### src/rtl/gpr_file_2r1w.sv
// Two-read, one-write general-purpose register file with a base-address R0 rule
// and an on-demand sweep that reloads every register with its preset value.
module gpr_file_2r1w #(
    parameter int DATA_W   = 32,
    parameter int NUM_REGS = 16,
    parameter int ADDR_W   = 4,
    parameter int INIT_IDX = 2,
    parameter int INIT_VAL = 1,
    parameter bit BYPASS   = 1'b1
) (
    input  logic              Clock,
    input  logic              Clear,
    input  logic [ADDR_W-1:0] RA_Sel,
    input  logic [ADDR_W-1:0] RB_Sel,
    input  logic              BA_A,
    input  logic              BA_B,
    output logic [DATA_W-1:0] RA_Data,
    output logic [DATA_W-1:0] RB_Data,
    input  logic              W_En,
    input  logic [ADDR_W-1:0] W_Sel,
    input  logic [DATA_W-1:0] W_Data,
    input  logic              Init_Start,
    output logic              Busy,
    output logic              Init_Done
);

    typedef enum logic [1:0] {
        IDLE  = 2'd0,
        SWEEP = 2'd1,
        DONE  = 2'd2
    } state_t;

    state_t              state, state_next;
    logic [ADDR_W-1:0]   cnt, cnt_next;
    logic [DATA_W-1:0]   regs [NUM_REGS];
    logic                wr_ok;

    function automatic logic [DATA_W-1:0] preset(input logic [ADDR_W-1:0] idx);
        return (idx == ADDR_W'(INIT_IDX)) ? DATA_W'(INIT_VAL) : '0;
    endfunction

    // NOTE: sequential state uses non-blocking assignments so every flop samples
    // pre-edge values regardless of process ordering in simulation.
    always_ff @(posedge Clock or negedge Clear) begin
        if (!Clear) begin
            state <= IDLE;
            cnt   <= '0;
        end else begin
            state <= state_next;
            cnt   <= cnt_next;
        end
    end

    // NOTE: every output of an always_comb block gets a default first so no path
    // leaves a signal unassigned and infers a latch.
    always_comb begin
        state_next = state;
        cnt_next   = cnt;
        Busy       = 1'b0;
        Init_Done  = 1'b0;
        unique case (state)
            IDLE: begin
                if (Init_Start) begin
                    state_next = SWEEP;
                    cnt_next   = '0;
                end
            end
            SWEEP: begin
                Busy = 1'b1;
                if (cnt == ADDR_W'(NUM_REGS - 1)) begin
                    state_next = DONE;
                    cnt_next   = '0;
                end else begin
                    cnt_next = cnt + 1'b1;
                end
            end
            DONE: begin
                Init_Done  = 1'b1;
                state_next = IDLE;
            end
            default: state_next = IDLE;
        endcase
    end

    // External writes are accepted in IDLE and DONE, dropped during the sweep.
    assign wr_ok = W_En && (state != SWEEP);

    // NOTE: the storage array is reset because the presets must be visible
    // immediately after Clear, so it is built from resettable flops, not a RAM macro.
    always_ff @(posedge Clock or negedge Clear) begin
        if (!Clear) begin
            for (int i = 0; i < NUM_REGS; i++) begin
                regs[i] <= preset(ADDR_W'(i));
            end
        end else if (state == SWEEP) begin
            regs[cnt] <= preset(cnt);
        end else if (wr_ok) begin
            regs[W_Sel] <= W_Data;
        end
    end

    function automatic logic [DATA_W-1:0] read_port(input logic [ADDR_W-1:0] sel,
                                                    input logic              ba);
        // Base-address masking wins over forwarding.
        if (ba && sel == '0) begin
            return '0;
        end else if (BYPASS && wr_ok && W_Sel == sel) begin
            return W_Data;
        end else begin
            return regs[sel];
        end
    endfunction

    always_comb begin
        RA_Data = read_port(RA_Sel, BA_A);
        RB_Data = read_port(RB_Sel, BA_B);
    end

endmodule

### config.mk
export PLATFORM = ihp-sg13g2
export DESIGN_NAME = gpr_file_2r1w
export DESIGN_NICKNAME = d
export VERILOG_FILES = /design/src/rtl/gpr_file_2r1w.sv
export SDC_FILE = /design/constraint.sdc
export NUM_CORES = 1
export LEC_CHECK = 0
export BUFFER_PORTS_ARGS = -buffer_cell sg13g2_buf_4
export CORE_MARGIN = 20
export CORE_UTILIZATION = 40
export DETAILED_ROUTE_END_ITERATION = 6
export GPL_ROUTABILITY_DRIVEN = 0
export MAX_ROUTING_LAYER = Metal4
export PLACE_DENSITY = 0.68
export SKIP_LAST_GASP = 1
export SYNTH_ARGS = -nofsm -noshare
export SYNTH_HDL_FRONTEND = slang
export SYNTH_SLANG_ARGS = --single-unit
### constraint.sdc
create_clock -name Clock -period 3.1 [get_ports Clock]
set_input_delay 0.31 -clock Clock [delete_from_list [all_inputs] [get_ports Clock]]
set_output_delay 0.31 -clock Clock [all_outputs]
set_load 0.03 [all_outputs]
==> impl_metrics.ini, run 1 <==
[run_status]
status = complete, but fails checks
violations = max-fanout violations

[setup_path]
r2r-start = state[0]
crit_fanout = 8
reg2reg_depth = 11
cp_data_arrival_time_ns = 2.38
start_kind = primary input
rrSetupSlack_ns = 0.64
cp.required_ns = 2.79
reg2reg_to = regs[121]
worstSetupPathType = in -> out
critPathCaptureType = output port
critPathLaunch = RA_Sel[3]

[global_route]
grt_use_metal2_pct = 26.9
grtUsagemetal3_pct = 18.4
grt_pass1_wl_mm = 234
first_global_vias = 27800
antenna_found_initial = 0
top_usage_layer = Metal2
grt_max_degree = 17
grt_overflow = 0
track_usage_pct = 15.6
use_metal4_pct = 0.871

[floorplanning]
dieArea_um2 = 182000
die_x_um = 427
rows = 101
coreArea_um2 = 148000
taps = 0
initial_core_util_pct = 40.6
die_h_um = 427
num_io_pins = 116

[hold_path]
hold-path-endpoint = regs[416]
hold_depth = 3
hold_path_class = in -> reg
worstHoldStart = W_En

[cts]
postCtsSetupBuffers = 0
cts.htree.levels = 4
cts_tree = built
cts_hold_buf = 0
clk_pin_slew_ns = 0.02
cts_buffers = 82
cts_resized = 0
numClockSinks = 518
root_buffer = buf_16
clock_latency_ns = 0.34
clockBufferDepth = 3

[synth]
synthCells = 3387
synth_area_um2 = 59900
post_synth_most_frequent_cells = dfrbpq_1 (518), o21ai_1 (422), inv_1 (326)
synthTopCellsByArea = dfrbpq_1 (42%), mux4_1 (8.1%), o21ai_1 (6.4%), nand3_1 (4.9%), a21o_1 (4.8%)
synth-seq-area-share_pct = 42.4
synth_area_leader_cell = dfrbpq_1
synth.most_common_cell = dfrbpq_1
ys.warnings.count = 1
avgSynthCellArea_um2 = 17.7
ys_ff_latch = 518
syn-num-nets = 3437
synth_ff_type = dfrbpq_1
synth_top_cell_area_share_pct = 42.4
synthDistinctLibCells = 37

[place]
pre_cts_ws_ns = 0.496
place_area_um2 = 60300
dp.final_hpwl_mm = 126
portBuffers = 115

[final_layout]
area_growth_pct = 8.12
diodes = 0
design_area_um2 = 64700
final_core_util_pct = 43.9
nets = 3813
drive_above_1_share_pct = 13.3

[sta]
worstMarginPinSlew_ns = 0.916
hold_viol = 0
fin_worst_skew_ns = 0.00858
setup_tns_ns = 0
fmax_mhz = 372
drv_slew = 0
finalCriticalPeriod_ns = 2.69
fin_crit_sh_pct = 86.6
finalSetupViolCount = 0
drv_fanout = 1
max-slew-margin-rel_pct = 63.5
rsz0062_at_grt = false
finalWorstSetupSlack_ns = 0.415

[routing]
postRouteAntennaNets = 0
wl_per_cell_um = 43.5
drcViolationCount = 0
drt_iter0_markers = 2641
wirelength_mm = 164
viasPerCell = 7.70
vias = 29100
dr.pass1.iters = 5

[pwr]
leakagePower_nw = 5570
p_total_w = 0.0234
vdd_drop_max_uv = 6890
p_per_area_nw_per_um2 = 362

[run]
max_cap_violations = 0
[layer usage]
metal   routed length, um  up-vias
Metal4              13200        0
Metal1                  -    13300
Metal5                  0        -
Metal3              74300     1608
Metal2              76700    14200
[placed cells by master (no fill, tap or decap), types with 2 or more instances in the layout]
master	count
buf_16	97
a221oi_1	62
dfrbpq_1	518
nand4_1	3
or2_1	3
nand2_2	3
nor3_1	65
o21ai_1	422
and2_1	13
a21oi_1	34
nor2b_2	4
mux4_1	128
nor4_1	2
mux2_1	128
and3_1	49
a22oi_1	121
nand3_1	322
nand2b_1	19
nor2_2	4
nor2b_1	13
nand2b_2	4
nand2_1	214
buf_1	520
xnor2_1	8
a21o_2	4
nor2_1	47
and4_1	20
nand3b_1	9
nor3_2	170
buf_2	55
inv_1	326
a21oi_2	29
buf_4	122
buf_8	8
a21o_1	228
[worst max-delay path by stage]
stage / endpoint / slack [ns] / cells after the start
2_1_floorplan: RA_Data[10] / 1.45 / 9
3_3_place_gp: RA_Data[22] / 0.50 / 10
3_5_place_dp: RA_Data[22] / 0.50 / 10
4_1_cts: RA_Data[22] / 0.49 / 10
5_1_grt: RA_Data[22] / 0.35 / 7
6_report: RA_Data[22] / 0.41 / 7
[power breakdown]
| part | switching [W] | total (W) | internal (W) |
|---|---|---|---|
| clock network | 0.00223 | 0.00677 | 0.00454 |
| registers | 0.000621 | 0.0115 | 0.0109 |
| logic | 0.00323 | 0.00511 | 0.00188 |
[stage by stage]
| step | hold slack (ns) | cells |
|---|---|---|
| 2_1_floorplan | 0.285 | 3387 |
| 5_1_grt | 0.135 | 3777 |
| 3_5_place_dp | 0.301 | 3679 |
| 4_1_cts | 0.140 | 3777 |
| 3_3_place_gp | 0.298 | 3679 |
| 6_report | 0.179 | 3777 |
[kinds of logic (layout without fill, tap and decap cells)]
logic type      Yosys count  in the layout  synth area share (%)
mux                     256            256                  12.0
compound gates          900            900                  16.2
flops                   518            518                  42.4
buf+inv                 740           1130                  12.6
simple gates            965            965                  16.5
xor+xnor                  8              8                 0.194
[critical path, stage by stage]
cell and delay, ns:
buf_4 0.07, buf_1 0.15, nor3_1 0.59, and2_1 0.53, buf_1 0.36, a221oi_1 0.20
buf_4 0.15
[area by class of cell]
class                   instances  area (um2)
flip-flops and latches        518       25400
clock inverters                 1        7.26
clock buffers                  97        4400
fillers                      8595       82800
inverters                     327        1790
multi-input cells            2129       26900
repair buffers                705        6230
[registers in the layout, indices dropped and copies added (netlist names)]
name,flops
regs,512
state,2
cnt,4
Note: power is estimated with default switching activity, not from simulation.
==> run 2: changes to the inputs <==
--- a/config.mk
+++ b/config.mk
@@ -6,12 +6,15 @@
 export NUM_CORES = 1
 export LEC_CHECK = 0
 export BUFFER_PORTS_ARGS = -buffer_cell sg13g2_buf_4
+export CELL_PAD_IN_SITES_DETAIL_PLACEMENT = 1
+export CELL_PAD_IN_SITES_GLOBAL_PLACEMENT = 1
 export CORE_MARGIN = 20
 export CORE_UTILIZATION = 40
+export CTS_BUF_LIST = sg13g2_buf_4
 export DETAILED_ROUTE_END_ITERATION = 6
 export GPL_ROUTABILITY_DRIVEN = 0
 export MAX_ROUTING_LAYER = Metal4
-export PLACE_DENSITY = 0.68
+export PLACE_DENSITY = 0.78
 export SKIP_LAST_GASP = 1
 export SYNTH_ARGS = -nofsm -noshare
 export SYNTH_HDL_FRONTEND = slang
==> constraint.sdc (replaced) <==
create_clock -name Clock -period 3.2 [get_ports Clock]
set_input_delay 0.32 -clock Clock [delete_from_list [all_inputs] [get_ports Clock]]
set_output_delay 0.32 -clock Clock [all_outputs]
set_load 0.03 [all_outputs]
==> impl_metrics.ini, run 2 (same netlist as run 1, synthesis figures left out) <==
[final_layout]
design_area_um2 = 62300
layout_common_cells = buf_1 (524), dfrbpq_1 (518), o21ai_1 (422)
largestRegisters = regs (512), cnt (4), state (2)
area_growth_pct = 4.00
final_common_cell = buf_1
top_register = regs
largest_register_ffs = 512
nets = 3836
drive_above_1_share_pct = 13.6

[cts]
clk_pin_slew_ns = 0.05
clockBufferDepth = 3
cts_buffers = 109
root_buffer = buf_4
clock_latency_ns = 0.55
numClockSinks = 518
cts.htree.levels = 4
cts_tree = built

[setup_path]
critPathMaxStageDelay_ns = 0.27
reg2reg_depth = 10
cp_slowest_cell = buf_1
cp.required_ns = 2.88
crit_family = buffers and inverters
cp_data_arrival_time_ns = 2.68
crit_chain = nand2b_2 -> buf_1 -> nand2_2 -> nor2_2 -> buf_4 -> buf_1 -> buf_1 -> a21oi_2 -> a221oi_1 -> buf_4
start_kind = register
cp.depth = 10
critPathCaptureType = output port
crit_fanout = 7
worstSetupPathType = reg -> out
crit_buf_inv = 5
timing.critical_path.mode_cell = buf_1

[sta]
worstMarginPinSlew_ns = 0.849
drv_fanout = 1
finalWorstSetupSlack_ns = 0.198
rsz0062_at_grt = false
fin_crit_sh_pct = 93.8
max-slew-margin-rel_pct = 66.1
hold_viol = 0
fmax_mhz = 333
finalSetupViolCount = 0
finalCriticalPeriod_ns = 3.00
setup_tns_ns = 0
drv_slew = 0
fin_worst_skew_ns = 0.0317

[routing]
drcViolationCount = 0
vias = 29500
dr.pass1.iters = 7
wl_metal4_mm = 15.5
wl_per_cell_um = 45.9
top_layer = Metal4
drt_iter0_markers = 2395
wl_metal3_mm = 76.7
drt-metal2-wl_mm = 84.4
wirelength_mm = 177
viasPerCell = 7.67
postRouteAntennaNets = 0

[run_status]
violations = max-fanout violations
status = complete, but fails checks

[place]
pre_cts_ws_ns = 0.495
dp.final_hpwl_mm = 137
portBuffers = 115
place_area_um2 = 60100

[floorplanning]
die_h_um = 427
num_io_pins = 116
die_x_um = 427
taps = 0
coreArea_um2 = 148000
dieArea_um2 = 182000
rows = 101
initial_core_util_pct = 40.6

[pwr]
leakagePower_nw = 5260
vdd_drop_max_uv = 10700
p_total_w = 0.0193
p_per_area_nw_per_um2 = 309

[hold_path]
hold_path_class = in -> reg
hold_depth = 5

[global_route]
antenna_found_initial = 1
grt_overflow = 0
first_global_vias = 29200
track_usage_pct = 16.9
grt_max_degree = 17
grt_pass1_wl_mm = 252

[run]
max_cap_violations = 0
run 2: through the flow:
stage / utilization (%) / cells / hold slack, ns
4_1_cts: 42.1 / 3836 / 0.0111
5_1_grt: 42.2 / 3845 / 0.0157
3_5_place_dp: 40.8 / 3666 / 0.303
6_report: 42.2 / 3845 / 0.0770
3_3_place_gp: 40.8 / 3666 / 0.299
2_1_floorplan: - / 3387 / 0.285
run 2: repair_timing:
item	CTS	global route
hold buffers	1	5
endpoints found under the hold margin	1	5
setup endpoints to repair	0	4
resized for setup	0	0
setup buffers	0	3
run 2: final cells by class:
type	instances	area, um2
diodes	1	5.44
clock buffers	113	1640
clock inverters	56	354
fillers	10100	85200
inverters	327	1790
multi-input cells	2129	26900
flip-flops and latches	518	25400
repair buffers	701	6170
run 2: path summary, 6_finish.rpt:
kind / startpoint / slack [ns] / end
setup / recovery: state[1] / 0.20 / RA_Data[12]
hold / removal: W_Data[11] / 0.08 / regs[171]
max in group asynchronous: Clear / 2.13 / regs[211]
hold reg to reg: regs[214] / 0.32 / regs[214]
min in group asynchronous: Clear / 0.20 / regs[286]
setup reg to reg: state[0] / 0.69 / regs[274]
run 2: routing by layer:
metal / up-vias / global-route usage (%)
Metal4: 0 / 1.18
Metal2: 14500 / 30.0
Metal5: - / -
Metal3: 1624 / 19.0
Metal1: 13400 / -
run 2: power by group:
group	internal, W	total (W)	switching [W]
combinational	0.00177	0.00498	0.00321
clock	0.00137	0.00313	0.00176
sequential	0.0105	0.0112	0.000636
total	0.0137	0.0193	0.00560
run 2: tightest hold or removal path: cells and delay by family:
family / cells / cell delay (ns)
buf+inv: 2 / 0.13
simple gates: 2 / 0.10
compound gates: 1 / 0.04
==> run 3: changes to the inputs <==
--- a/config.mk
+++ b/config.mk
@@ -5,16 +5,17 @@
 export SDC_FILE = /design/constraint.sdc
 export NUM_CORES = 1
 export LEC_CHECK = 0
+export ABC_AREA = 1
 export BUFFER_PORTS_ARGS = -buffer_cell sg13g2_buf_4
 export CELL_PAD_IN_SITES_DETAIL_PLACEMENT = 1
 export CELL_PAD_IN_SITES_GLOBAL_PLACEMENT = 1
 export CORE_MARGIN = 20
-export CORE_UTILIZATION = 40
+export CORE_UTILIZATION = 35
 export CTS_BUF_LIST = sg13g2_buf_4
 export DETAILED_ROUTE_END_ITERATION = 6
 export GPL_ROUTABILITY_DRIVEN = 0
 export MAX_ROUTING_LAYER = Metal4
-export PLACE_DENSITY = 0.78
+export PLACE_DENSITY = 0.74
 export SKIP_LAST_GASP = 1
 export SYNTH_ARGS = -nofsm -noshare
 export SYNTH_HDL_FRONTEND = slang
==> impl_metrics.ini, run 3 <==
[sta]
finalSetupViolCount = 0
finalWorstSetupSlack_ns = 0.525
rsz0062_at_grt = false
drv_slew = 0
fmax_mhz = 374
fin_crit_sh_pct = 83.6
fin_worst_skew_ns = 0.0217
worstMarginPinSlew_ns = 0.724
drv_fanout = 1
finalCriticalPeriod_ns = 2.67
setup_tns_ns = 0
hold_viol = 0
fin_hold_ws_ns = 0.0586
max-slew-margin-rel_pct = 71.1

[floorplanning]
dieArea_um2 = 219000
die_x_um = 468
taps = 0
num_io_pins = 116
coreArea_um2 = 181000
initial_core_util_pct = 35.5
rows = 112
die_h_um = 468

[cts]
cts_resized = 0
root_buffer = buf_4
cts.htree.levels = 4
cts_hold_buf = 2
cts_buffers = 111
clock_latency_ns = 0.56
clk_pin_slew_ns = 0.05
postCtsSetupBuffers = 0
cts_tree = built
clockBufferDepth = 3
numClockSinks = 518

[synth]
syn-num-nets = 5157
synth-seq-area-share_pct = 39.5
synth.most_common_cell = nand2_1
synth_area_um2 = 64200
synthTopCellsByArea = dfrbpq_1 (40%), nand3_1 (16%), nand2_1 (15%), o21ai_1 (7.8%), inv_1 (4.6%)
synthDistinctLibCells = 26
avgSynthCellArea_um2 = 12.6
synthCells = 5107
post_synth_most_frequent_cells = nand2_1 (1316), nand3_1 (1151), o21ai_1 (549)
synth_ff_type = dfrbpq_1
ys.warnings.count = 1
synth_top_cell_area_share_pct = 39.5
synth_area_leader_cell = dfrbpq_1
ys_ff_latch = 518

[global_route]
antenna_found_initial = 0
grt_pass1_wl_mm = 291
grt_max_degree = 17
grt_overflow = 0
first_global_vias = 37500
track_usage_pct = 15.6

[hold_path]
hold_path_class = in -> reg
worstHoldStart = W_Data[1]

[setup_path]
worstSetupPathType = reg -> out
cp.required_ns = 2.88
r2r-start = state[0]
critPathLaunch = state[0]
cp_data_arrival_time_ns = 2.35
critPathCaptureType = output port
start_kind = register
crit_fanout = 8

[routing]
drcViolationCount = 0
vias = 36500
wirelength_mm = 196
postRouteAntennaNets = 0
dr.pass1.iters = 5
viasPerCell = 6.45
wl_per_cell_um = 34.7
drt_iter0_markers = 2231

[place]
dp.cells = 5474
place_area_um2 = 64800
portBuffers = 115
dp.final_hpwl_mm = 157
pre_cts_ws_ns = 0.573

[final_layout]
largest_register_ffs = 512
fillCellCount = 13900
final_cells = 5649
diodes = 0
drive_above_1_share_pct = 5.66
design_area_um2 = 66900
largestRegisters = regs (512), cnt (4), state (2)
nets = 5642
layout_common_cells = nand2_1 (1316), nand3_1 (1151), buf_1 (705)
final_common_cell = nand2_1
area_growth_pct = 4.16
top_register = regs

[pwr]
vdd_drop_max_uv = 4980
leakagePower_nw = 6760
p_per_area_nw_per_um2 = 242

[run_status]
violations = max-fanout violations
status = complete, but fails checks

[run]
max_cap_violations = 0
run 3: worst paths after layout:
path / cells after the start / slack (ns) / endpoint
worst max-delay path: 12 / 0.53 / RA_Data[20]
worst min-delay path: 5 / 0.06 / regs[1]
worst max register to register: 12 / 0.88 / regs[203]
worst min register to register: 2 / 0.29 / regs[438]
max in group asynchronous: 6 / 1.78 / regs[65]
min in group asynchronous: 2 / 0.41 / regs[134]
run 3: power breakdown:
group / switching [W] / internal (W)
registers: 0.000170 / 0.00940
clock network: 0.00179 / 0.00136
logic: 0.00254 / 0.000923
total: 0.00450 / 0.0117
run 3: cell families after synthesis:
group | share of synthesized area [%]
and+or+nand+nor | 36.6
buffers and inverters | 15.0
AOI/OAI and AO/OA | 8.68
DFF | 39.5
xor gates and xnor gates | 0.181
run 3: cell type report:
| type | instances | area, um2 | area share (%) |
|---|---|---|---|
| multi-input combinational | 3546 | 29200 | 43.7 |
| sequential | 518 | 25400 | 37.9 |
| timing repair buffer | 865 | 7260 | 10.9 |
| inverter | 550 | 3040 | 4.54 |
| clock buffer | 113 | 1640 | 2.45 |
| clock inverter | 57 | 354 | 0.529 |
run 3: stage by stage:
stage,utilization (%),total power [W]
final,36.9,0.0162
after global routing,36.9,0.0168
after CTS,36.9,0.0161
after detailed placement,35.8,0.0131
after global placement,35.8,0.0130
after floorplan,-,0.0123
run 3: per-layer routing:
| metal | vias up | global-route usage (%) | routed length (um) |
|---|---|---|---|
| Metal5 | - | - | 0 |
| Metal4 | 0 | 0.197 | 8060 |
| Metal3 | 1064 | 19.6 | 94400 |
| Metal2 | 17700 | 26.1 | 93800 |
| Metal1 | 17700 | - | - |
run 3: critical path: stages (launching register included):
cell and delay (ns):
dfrbpq_1 0.20, inv_4 0.03, nor2_2 0.07, nor2_2 0.08
inv_2 0.04, nor2_1 0.13, nand2_1 0.31, inv_4 0.10
buf_1 0.28, buf_1 0.24, nor2_1 0.09, a21oi_1 0.10
buf_4 0.14
